<file path="src/rtl/demux_rr_sched.sv">
// Round-robin burst scheduler for the 1-to-8 demux fabric.
// Holds one word and drives the demux select toward enabled channels.
module demux_rr_sched #(
  parameter int W     = 8,
  parameter int BURST = 4
) (
  input  logic         i_clk,
  input  logic         i_rst,
  input  logic         i_in_valid,
  input  logic [W-1:0] i_in_data,
  output logic         o_in_ready,
  input  logic [7:0]   i_en_mask,
  output logic [W-1:0] o_out_data,
  output logic [7:0]   o_out_valid,
  input  logic [7:0]   i_out_ready,
  output logic [2:0]   o_sel,
  output logic         o_busy
);

  typedef enum logic {
    S_IDLE,
    S_GRANT
  } state_t;

  localparam logic [7:0] CNT_MAX = 8'(BURST - 1);

  state_t       r_state;
  state_t       w_state;
  logic [2:0]   r_sel;
  logic [2:0]   w_sel;
  logic [2:0]   r_last;
  logic [2:0]   w_last;
  logic [7:0]   r_cnt;
  logic [7:0]   w_cnt;
  logic [W-1:0] r_hold_data;
  logic         r_hold_full;

  logic         w_grant;
  logic         w_sel_en;
  logic         w_fire;
  logic         w_accept;
  logic [2:0]   w_nxt;

  assign w_grant    = (r_state == S_GRANT);
  assign w_sel_en   = i_en_mask[r_sel];
  // A transfer needs the channel enabled, so a disabled channel never eats a word.
  assign w_fire     = r_hold_full && w_grant && w_sel_en && i_out_ready[r_sel];
  assign o_in_ready = !r_hold_full || w_fire;
  assign w_accept   = i_in_valid && o_in_ready;

  assign o_out_data  = r_hold_data;
  assign o_out_valid = (r_hold_full && w_grant && w_sel_en) ?
                       (8'h01 << r_sel) : 8'h00;
  assign o_sel       = r_sel;
  assign o_busy      = w_grant;

  // First enabled channel after last, wrapping back to last itself.
  always_comb begin : search
    logic       found;
    logic [2:0] idx;
    w_nxt = r_last;
    found = 1'b0;
    idx   = r_last;
    for (int i = 1; i <= 8; i++) begin
      idx = r_last + 3'(i);
      if (!found && i_en_mask[idx]) begin
        w_nxt = idx;
        found = 1'b1;
      end
    end
  end

  always_comb begin
    w_state = r_state;
    w_sel   = r_sel;
    w_last  = r_last;
    w_cnt   = r_cnt;
    unique case (r_state)
      S_IDLE: begin
        if (i_en_mask != 8'h00) begin
          w_state = S_GRANT;
          w_sel   = w_nxt;
          w_last  = w_nxt;
          w_cnt   = 8'h00;
        end
      end
      S_GRANT: begin
        if (i_en_mask == 8'h00) begin
          w_state = S_IDLE;
          w_cnt   = 8'h00;
        end else if ((w_fire && r_cnt == CNT_MAX) || !w_sel_en) begin
          w_sel  = w_nxt;
          w_last = w_nxt;
          w_cnt  = 8'h00;
        end else if (w_fire) begin
          w_cnt = r_cnt + 8'h01;
        end
      end
      default: w_state = S_IDLE;
    endcase
  end

  always_ff @(posedge i_clk) begin
    if (i_rst) begin
      r_state <= S_IDLE;
      r_sel   <= 3'd0;
      r_last  <= 3'd7;
      r_cnt   <= 8'h00;
    end else begin
      r_state <= w_state;
      r_sel   <= w_sel;
      r_last  <= w_last;
      r_cnt   <= w_cnt;
    end
  end

  // Accept and fire together reload the register and keep it full.
  always_ff @(posedge i_clk) begin
    if (i_rst) begin
      r_hold_full <= 1'b0;
      r_hold_data <= '0;
    end else if (w_accept) begin
      r_hold_full <= 1'b1;
      r_hold_data <= i_in_data;
    end else if (w_fire) begin
      r_hold_full <= 1'b0;
    end
  end

endmodule

</file>
<file path="config.mk">
export PLATFORM = asap7
export DESIGN_NAME = demux_rr_sched
export DESIGN_NICKNAME = d
export VERILOG_FILES = /design/src/rtl/demux_rr_sched.sv
export SDC_FILE = /design/constraint.sdc
export NUM_CORES = 1
export LEC_CHECK = 0
export BUFFER_PORTS_ARGS = -buffer_cell BUFx2_ASAP7_75t_R
export CAP_MARGIN = 20
export CORE_ASPECT_RATIO = 0.5
export CORE_UTILIZATION = 60
export CORNER = BC
export CTS_BUF_LIST = BUFx4_ASAP7_75t_R BUFx8_ASAP7_75t_R
export DETAILED_ROUTE_END_ITERATION = 10
export PLACE_DENSITY = 0.86
export SLEW_MARGIN = 20
export SYNTH_ARGS = -nofsm -noshare
export SYNTH_HDL_FRONTEND = slang
export SYNTH_SLANG_ARGS = --single-unit
</file>
<file path="constraint.sdc">
# times in ps, capacitances in fF
create_clock -name i_clk -period 660 [get_ports i_clk]
set_input_delay 132 -clock i_clk [delete_from_list [all_inputs] [get_ports i_clk]]
set_output_delay 132 -clock i_clk [all_outputs]
set_load 1 [all_outputs]
</file>
==> results of run 1 <==
## metrics by stage
stage / hold slack, ps / instances / cell area, µm² / total power, W / utilization
after floorplan: 45.6 / 277 / 31.6 / 0.000366 / -
after global placement: 46.8 / 341 / 34.2 / 0.000375 / 0.689
after detailed placement: 47.6 / 341 / 34.2 / 0.000379 / 0.689
after CTS: 48.0 / 345 / 34.7 / 0.000412 / 0.699
after global routing: 49.3 / 345 / 34.7 / 0.000427 / 0.699
final: 47.7 / 345 / 34.7 / 0.000412 / 0.699
## worst min-delay path, delay by kind of cell, from the launching register on
family           cells  cell delay, ps
DFF                  1              42
and+or+nand+nor      2              19
## path summary, 6_finish.rpt
path                                       end  slack [ps]  depth (start not counted)
worst max-delay path            o_out_valid[3]         218                          9
worst min-delay path                  r_cnt[6]          48                          2
worst max register to register        o_sel[1]         300                          8
worst min register to register        r_cnt[6]          48                          2
## cells by family after synthesis
family | synth area share
AO/OA/AOI/OAI | 0.288
XOR/XNOR | 0.0471
buffers and inverters | 0.108
flip-flops | 0.222
AND/OR/NAND/NOR | 0.335
## flip-flops by register name, indices dropped and copies added (netlist names)
| name | flops |
|---|---|
| r_cnt | 8 |
| o_sel | 3 |
| o_busy | 1 |
| r_last | 3 |
| o_out_data | 8 |
| r_hold_full | 1 |
## metal layers
metal / part of all wire / vias up
M4: 0.084 / 44
M2: 0.35 / 1308
M6: 0 / 0
M7: 0 / -
M3: 0.49 / 163
M5: 0.066 / 0
M1: - / 1029
## final cells by class
type	instances	area (µm²)	area share
multi-input cells	199	21.2	0.610
flip-flops and latches	24	7.00	0.202
inverters	35	1.56	0.0450
clock buffers	4	0.481	0.0139
repair buffers	47	3.43	0.0988
well taps	36	1.05	0.0303
## layout by cell type (no fill, tap or decap)
master    instances
AND2x2            7
AND3x1           14
AND4x1            6
AND4x2            1
AND5x1            1
AND5x2            1
AO21x1           16
AO221x1           1
AO22x1            1
AO32x1            1
AOI211x1          5
AOI21x1           5
BUFx2            47
BUFx4             3
BUFx8             1
DFFHQNx1         24
INVx1            34
INVx3             1
NAND2x1          34
NAND2x2           1
NAND3x1           1
NOR2x1            7
NOR3x1            4
OA211x2          34
OA21x2            8
OAI21x1           9
OR2x2             6
OR2x6             1
OR3x1            21
OR3x2             2
OR4x1             1
OR5x1             2
XNOR2x1           3
XNOR2x2           3
XOR2x2            3
## where the power goes
part / total [W] / internal [W] / switching, W
clock network: 0.0000343 / 0.0000178 / 0.0000166
logic: 0.000278 / 0.000142 / 0.000137
registers: 0.0000999 / 0.0000710 / 0.0000288
==> metrics.yaml, run 1 <==
postCtsHoldBufs: 0
grtUsagem4: 0.0187
m3RoutedLength_um: 294
status: "finished, final reports clean"
die_w_um: 12.3
crit_chain: "BUFx2 -> NAND2x1 -> OA211x2 -> OA21x2 -> OR3x1 -> OR3x1 -> OR3x1 -> INVx1 -> BUFx2"
fin_crit_ps: 442
portBuffers: 47
clock-sinks: 24
slew_headroom: 0.461
cts_buffers: 3
drc: 0
yosysTopAreaCellShare: 0.222
rsz0062_at_grt: "no"
syn_nets: 304
first_iter_violations: 55
detail_route.wirelength_um: 594
worstSetupPathType: "input pin to output port"
cts_resized: 0
rows: 18
grt_overflow_total: 0
syn_inst: 277
slowest_delay_ps: 31
yosys_most_used_dff: "DFFHQNx1"
fin_ws_ps: 218
m4_length_um: 50
ys_async_sr_fraction: 0
fillCellCount: 289
crit_start: "i_en_mask[4]"
grtUsageTotal: 0.0847
avgSynthCellArea_um2: 0.114
worst-path-buf-inv: 3
end_kind: "output port"
grt_util_m3: 0.175
avgViaCountPerCell: 7.37
die_h_um: 7.13
cts_setup_buffers: 0
ys_ff_latch: 24
syn_to_final_growth_pct: 9.79
cellPowerDensity_nw_per_um2: 11900
dieArea_um2: 87.4
final-setup-viol-count: 0
ys_warn_count: 1
initial_core_util: 0.637
place.gp.congestion: 0.529
max-vdd-ir-drop_v: 0.00333
htree_num_levels: 1
synth_common_cells: "INVx1 (34), NAND2x1 (34), OA211x2 (34)"
ys_seq_area_frac: 0.222
cp_max_fo: 6
vias: 2544
coreArea_um2: 49.6
cts_tree: "built"
skew_ps: 1.91
hold_start: "r_cnt[6]"
synth_cell_types: 37
worst_slew_pin_slew_ps: 173
fin_crit_sh: 0.670
rr_startpoint: "r_last[1]"
wl_per_cell_um: 1.72
arrival_ps: 310
antenna_left: 0
grt_pass1_wl_um: 993
power.leakage_nw: 21.9
pin_count: 48
critPathLaunchType: "input pin"
slew_viol_final: 0
crit_family: "simple AND/OR/NAND/NOR gates"
first_pass_iters: 4
grt_busiest_layer: "M2"
clk_path_buf_depth: 2
slowest_stage: "OR3x1"
hold_violations: 0
worstPathRequired_ps: 528
wl_m2_um: 210
place_ws_ps: 218
dp_hpwl_um: 481
grt_max_degree: 29
clk_pin_slew_ps: 19
crit_path_frequent_cell: "OR3x1"
drv_cap: 0
fmax_ghz: 2.26
drive_gt1_frac: 0.385
ys_top_cells_by_area: "DFFHQNx1 (22%), OA211x2 (13%), NAND2x1 (9.4%), OR3x1 (5.8%), INVx1 (4.7%)"
grt_pass1_vias: 2403
m2_usage: 0.183
netlist_area_um2: 31.6
timing.setup.tns_ps: 0
fin_nets: 337
yosysTopAreaCell: "DFFHQNx1"
cts_root_buf: "BUFx4"
min_path_type: "flop to flop"
clk_latency_ps: 40
antenna_cells: 0
Power figures use the tool's default switching activity.
==> inputs of run 2 (changes only) <==
Settings changed: ABC_AREA set to 1, CORE_UTILIZATION 60 to 58, PLACE_DENSITY 0.86 to 0.83.
Clock period 660 ps to 430 ps, I/O delays scaled along.
==> run 2 against run 1 <==
Clock power is 53% higher. Design area is 10% higher. Sequential share of layout area is 1.9 points lower. Via count increased by 5.7%. Setup slack got worse by 120 ps. Highest routed layer unchanged. Cell count rose by 14%. Sequential power rose by 32%.
==> metrics.yaml, run 2 <==
vias: 2688  # was 2,544
die_h_um: 7.43  # was 7.13 µm
drc: 0  # unchanged
syn_nets: 340  # was 304
dp_hpwl_um: 557  # was 481 µm
cts_tree: "built"  # unchanged
syn_to_final_growth_pct: 12.0  # was 9.79%
max-vdd-ir-drop_v: 0.0111  # was 0.00333 V
clock-sinks: 24  # unchanged
rows: 19  # was 18
worstPathRequired_ps: 344  # was 528 ps
grt_util_m3: 0.186  # was 0.175
placed_area_um2: 37.7  # was 34.2 µm²
layout.cells.most_common: "NAND2x1"  # was BUFx2
grt_busiest_layer: "M3"  # was M2
synth_cell_types: 30  # was 37
drive_gt1_frac: 0.312  # was 0.385
place.gp.congestion: 0.529  # about the same
crit_chain: "INVx1 -> NOR2x1 -> AO22x1 -> OAI21x1 -> AOI21x1 -> AO21x1 -> BUFx2"  # was BUFx2 -> NAND2x1 -> OA211x2 -> OA21x2 -> OR3x1 -> OR3x1 -> OR3x1 -> INVx1 -> BUFx2
first_iter_violations: 33  # was 55
internal_power_w: 0.000364  # was 0.000230 W
netlist_area_um2: 34.1  # was 31.6 µm²
fillCellCount: 312  # was 289
power.leakage_nw: 24.0  # was 21.9 nW
total_power_w: 0.000805  # was 0.000412 W
p_seq_frac: 0.164  # was 0.242
cp_max_fo: 10  # was 6
grtUsageTotal: 0.0863  # was 0.0847
fin_nets: 384  # was 337
yosysTopAreaCellShare: 0.205  # was 0.222
yosysTopAreaCell: "DFFHQNx1"  # unchanged
detail_route.wirelength_um: 638  # was 594 µm
crit_family: "compound AO/OA/AOI/OAI gates"  # was simple AND/OR/NAND/NOR gates
syn_inst: 313  # was 277
ff2ff_setup_slack_ps: 98  # was 300 ps
portBuffers: 47  # unchanged
ys_async_sr_fraction: 0  # unchanged
ys_top_cells_by_area: "DFFHQNx1 (20%), NAND2x1 (13%), NOR2x1 (8.7%), AOI21x1 (8.5%), OA21x2 (8.4%)"  # was DFFHQNx1 (22%), OA211x2 (13%), NAND2x1 (9.4%), OR3x1 (5.8%), INVx1 (4.7%)
slowest_stage: "DFFHQNx1"  # was OR3x1
swShare: 0.548  # was 0.441
stdcell_area_um2: 38.2  # was 34.7 µm²
power.switching_w: 0.000441  # was 0.000182 W
yosysMostFrequentCell: "NAND2x1"
wl_per_cell_um: 1.62  # was 1.72 µm
m2_usage: 0.185  # was 0.183
status: "finished, final reports clean"  # unchanged
min_path_type: "flop to flop"  # unchanged
yosys_most_used_dff: "DFFHQNx1"  # unchanged
grt_pass1_wl_um: 1140  # was 993 µm
final_cell_mix: "NAND2x1 (51), BUFx2 (47), INVx1 (42)"  # was BUFx2 (47), INVx1 (34), NAND2x1 (34), OA211x2 (34), DFFHQNx1 (24)
timing.setup.tns_ps: 0  # unchanged
ys_seq_area_frac: 0.205  # was 0.222
finalHoldWorstSlack_ps: 44.1  # was 47.7 ps
rsz0062_at_grt: "no"  # unchanged
slowest_delay_ps: 48  # was 31 ps
synth_common_cells: "NAND2x1 (51), INVx1 (42), NOR2x1 (34)"  # was INVx1 (34), NAND2x1 (34), OA211x2 (34)
worst-path-buf-inv: 2  # was 3
coreArea_um2: 55.4  # was 49.6 µm²
pin_count: 48  # unchanged
htree_num_levels: 1  # unchanged
worstSetupPathType: "flop to output port"  # was input pin to output port
antenna_cells: 0  # unchanged
cts_setup_buffers: 0  # unchanged
arrival_ps: 247  # was 310 ps
skew_ps: 2.28  # was 1.91 ps
fin_crit_sh: 0.773
hold_violations: 0  # unchanged
cellPowerDensity_nw_per_um2: 21000  # was 11,900 nW/µm²
pwr-share-clk: 0.065  # was 0.083
final-setup-viol-count: 0  # unchanged
ys_warn_count: 1  # unchanged
initial_core_util: 0.616  # was 0.637
grt_pass1_vias: 2707  # was 2,403
clk_latency_ps: 40  # about the same
worst_slew_pin_slew_ps: 99.9  # was 173 ps
clk_path_buf_depth: 2  # unchanged
antenna_left: 0  # unchanged
critPathLaunchType: "flop"  # was input pin
avgSynthCellArea_um2: 0.109  # was 0.114 µm²
dieArea_um2: 95.4  # was 87.4 µm²
cts_buffers: 3  # unchanged
end_kind: "output port"  # unchanged
slew_viol_final: 0  # unchanged
clk_pin_slew_ps: 19  # about the same
avgViaCountPerCell: 6.82  # was 7.37
cts_resized: 0  # unchanged
drv_cap: 0  # unchanged
fmax_ghz: 3.01
ys_ff_latch: 24  # unchanged
first_pass_iters: 2  # was 4
die_w_um: 12.9  # was 12.3 µm
cts_root_buf: "BUFx4"  # unchanged
postCtsHoldBufs: 0  # unchanged
slew_headroom: 0.688  # was 0.461
grt_max_degree: 17  # was 29
combPwrFrac: 0.771  # was 0.674
fin_crit_ps: 333
grt_overflow_total: 0  # unchanged
grtUsagem4: 0.0187  # about the same
-- run 2: changes by cell type after synthesis, sizes merged, moves of 10 or more --
| cell | before | now |
|---|---|---|
| OA21 | 8 | 28 |
| AOI21 | 5 | 25 |
| INV | 35 | 45 |
| OAI21 | 9 | 20 |
| NOR2 | 7 | 37 |
| OR3 | 23 | 1 |
| NAND2 | 35 | 55 |
| OA211 | 34 | 0 |
| BUF | 19 | 9 |
-- run 2: layer usage --
metal,vias to the layer above,wire length (µm)
M4,41,39
M1,1105,-
M7,-,0
M3,140,321
M2,1402,241
M6,0,0
M5,0,36
-- run 2: worst register-to-register path, stage delays in order, from the launching register on --
cell and delay [ps]:
DFFHQNx1 53, BUFx3 36, XNOR2x1 57, NOR2x1 25, OAI21x1 15, NAND2x1 16
INVx2 14, NOR2x2 14, NAND2x2 14, NOR2x2 16, NAND2x2 17, OA21x2 21
OAI21x1 13, NAND3x1 11
-- run 2: through the flow --
stage	instances	worst slack [ps]	utilization
6_report	394	97.5	0.690
5_1_grt	394	86.9	0.690
3_5_place_dp	390	105	0.681
3_3_place_gp	390	110	0.681
2_1_floorplan	313	148	-
4_1_cts	394	97.8	0.690
-- run 2: path summary, 6_finish.rpt --
path                  start    endpoint  cells after the start
setup reg to reg  r_last[0]   r_last[1]                     13
hold reg to reg    r_cnt[1]    r_cnt[1]                      1
hold / removal     r_cnt[1]    r_cnt[1]                      1
setup / recovery   o_sel[0]  o_in_ready                      7
-- run 2: cells by family after synthesis --
group | Yosys count | share of synthesized area
compound gates | 90 | 0.296
xor+xnor | 7 | 0.0333
buf+inv | 54 | 0.0888
flops | 24 | 0.205
simple gates | 138 | 0.377
-- run 2: final cells by class --
cell class / instances / area (µm²) / area share
Multi-Input combinational cell: 235 / 24.1 / 0.631
Inverter: 45 / 2.01 / 0.0526
Sequential cell: 24 / 7.00 / 0.183
Tap cell: 38 / 1.11 / 0.0290
Clock buffer: 4 / 0.481 / 0.0126
Timing Repair Buffer: 48 / 3.51 / 0.0919
-- run 2: power by group through the flow --
stage / sequential (W) / combinational, W / clock (W)
after floorplan: 0.000123 / 0.000591 / 0
final: 0.000132 / 0.000621 / 0.0000524
after detailed placement: 0.000135 / 0.000620 / 0
after global placement: 0.000135 / 0.000612 / 0
after global routing: 0.000133 / 0.000651 / 0.0000557
after CTS: 0.000132 / 0.000622 / 0.0000531
==> inputs of run 3 (changes only) <==
Clock period 430 ps to 340 ps, I/O delays scaled along.
==> run 3 against run 2 <==
Non-clock buffer count is 3 higher. Clock skew is 0.42 ps lower. Core utilization is 0.47 points higher. Cell count is 0.76% higher. Global-route usage is 0.22 points lower. Critical path depth stayed put. Critical path type unchanged. Flip-flop and latch count stayed put.
==> metrics.yaml, run 3 (synthesized netlist as in run 2, its figures left out) <==
grtUsageTotal: 0.0841  # was 0.0863
grt_pass1_wl_um: 1100  # was 1140 µm
m2_usage: 0.180  # was 0.185
pin_count: 48  # unchanged
fin_crit_sh: 0.928
slowest_stage: "DFFHQNx1"  # unchanged
clk_pin_slew_ps: 19  # about the same
grt_util_m3: 0.182  # was 0.186
grt_busiest_layer: "M3"  # unchanged
drc: 0  # unchanged
rsz0062_at_grt: "no"  # unchanged
cts_resized: 0  # unchanged
postCtsHoldBufs: 0  # unchanged
antenna_left: 0  # unchanged
slew_headroom: 0.716  # was 0.688
worstPathRequired_ps: 272  # was 344 ps
cts_tree: "built"  # unchanged
initial_core_util: 0.616  # unchanged
worst_slew_pin_slew_ps: 91.0  # was 99.9 ps
syn_to_final_growth_pct: 12.7  # was 12.0%
rr_startpoint: "r_last[0]"  # unchanged
avgViaCountPerCell: 6.66  # was 6.82
clk_latency_ps: 40  # about the same
combPwrFrac: 0.780  # was 0.771
wl_per_cell_um: 1.62  # about the same
fmax_ghz: 3.17
placed_cells: 393  # was 390
max-vdd-ir-drop_v: 0.0148  # was 0.0111 V
pwr-share-clk: 0.066  # was 0.065
coreArea_um2: 55.4  # unchanged
reg2regPathDepth: 12  # was 13
crit_chain: "INVx1 -> NOR2x1 -> AO22x1 -> OAI21x1 -> AOI21x1 -> AO21x1 -> BUFx2"  # unchanged
cts_setup_buffers: 0  # unchanged
place.gp.congestion: 0.516  # was 0.529
fillCellCount: 313  # was 312
timing.setup.tns_ps: 0  # unchanged
dp_hpwl_um: 553  # was 557 µm
final_cells: 397  # was 394
cp.depth: 7  # unchanged
grt_max_degree: 14  # was 17
hold_violations: 0  # unchanged
drive_gt1_frac: 0.318  # was 0.312
final_cell_mix: "NAND2x1 (51), BUFx2 (47), INVx1 (42)"  # unchanged
grt_pass1_vias: 2599  # was 2,707
cp_max_fo: 10  # unchanged
die_w_um: 12.9  # unchanged
min_path_type: "input pin to flop"  # was flop to flop
power.leakage_nw: 24.2  # was 24.0 nW
rows: 19  # unchanged
drv_cap: 0  # unchanged
placed_area_um2: 38.0  # was 37.7 µm²
htree_num_levels: 1  # unchanged
cts_buffers: 3  # unchanged
grtUsagem4: 0.0179  # was 0.0187
internal_power_w: 0.000465  # was 0.000364 W
arrival_ps: 247  # about the same
layout.cells.most_common: "NAND2x1"  # unchanged
worstSetupPathType: "flop to output port"  # unchanged
slowest_delay_ps: 48  # about the same
detail_route.wirelength_um: 642  # was 638 µm
clk_path_buf_depth: 2  # unchanged
portBuffers: 47  # unchanged
first_iter_violations: 35  # was 33
min_path_cells: 2  # was 1
status: "finished, final reports clean"  # unchanged
p_seq_frac: 0.154  # was 0.164
worst-path-buf-inv: 2  # unchanged
vias: 2646  # was 2,688
first_pass_iters: 2  # unchanged
cellPowerDensity_nw_per_um2: 26600  # was 21,000 nW/µm²
finish.utilization: 0.695  # was 0.690
end_kind: "output port"  # unchanged
grt_overflow_total: 0  # unchanged
skew_ps: 1.86  # was 2.28 ps
swShare: 0.545  # was 0.548
dieArea_um2: 95.4  # unchanged
antenna_cells: 0  # unchanged
clock-sinks: 24  # unchanged
crit_start: "o_sel[0]"  # unchanged
power.switching_w: 0.000559  # was 0.000441 W
finalHoldWorstSlack_ps: 37.9  # was 44.1 ps
stdcell_area_um2: 38.5  # was 38.2 µm²
crit_family: "compound AO/OA/AOI/OAI gates"  # unchanged
final-setup-viol-count: 0  # unchanged
fin_crit_ps: 315
cts_root_buf: "BUFx4"  # unchanged
fin_nets: 387  # was 384
die_h_um: 7.43  # unchanged
hold_start: "i_rst"  # was r_cnt[1]
critPathLaunchType: "flop"  # unchanged
slew_viol_final: 0  # unchanged
[run 3: power groups by stage]
| stage | Combinational (W) | Sequential [W] | Clock [W] |
|---|---|---|---|
| after floorplan | 0.000747 | 0.000155 | 0 |
| after global placement | 0.000791 | 0.000161 | 0 |
| after detailed placement | 0.000799 | 0.000162 | 0 |
| after CTS | 0.000801 | 0.000158 | 0.0000678 |
| after global routing | 0.000835 | 0.000159 | 0.0000706 |
| final | 0.000799 | 0.000158 | 0.0000671 |
[run 3: worst paths after layout]
path	slack (ps)	endpoint
min reg2reg	45	r_cnt[1]
max reg2reg	33	r_last[1]
min	38	o_sel[2]
max	25	o_in_ready
[run 3: metrics by stage]
step                      setup slack, ps  power, W
after floorplan                      70.5  0.000902
after global placement               41.8  0.000952
after CTS                            25.2   0.00103
final                                24.5   0.00102
after detailed placement             34.1  0.000961
after global routing                 14.4   0.00106
[run 3: area by class of cell]
class	instances	area, µm²	area share
multi-input combinational	235	24.1	0.627
inverter	45	2.01	0.0523
clock buffer	4	0.481	0.0125
sequential	24	7.00	0.182
timing repair buffer	51	3.78	0.0981
tap	38	1.11	0.0288
[run 3: metal layers]
| metal | wire length, µm | share of wire |
|---|---|---|
| M2 | 233 | 0.36 |
| M3 | 326 | 0.51 |
| M4 | 53 | 0.083 |
| M5 | 29 | 0.045 |
| M6 | 0 | 0 |
| M7 | 0 | 0 |
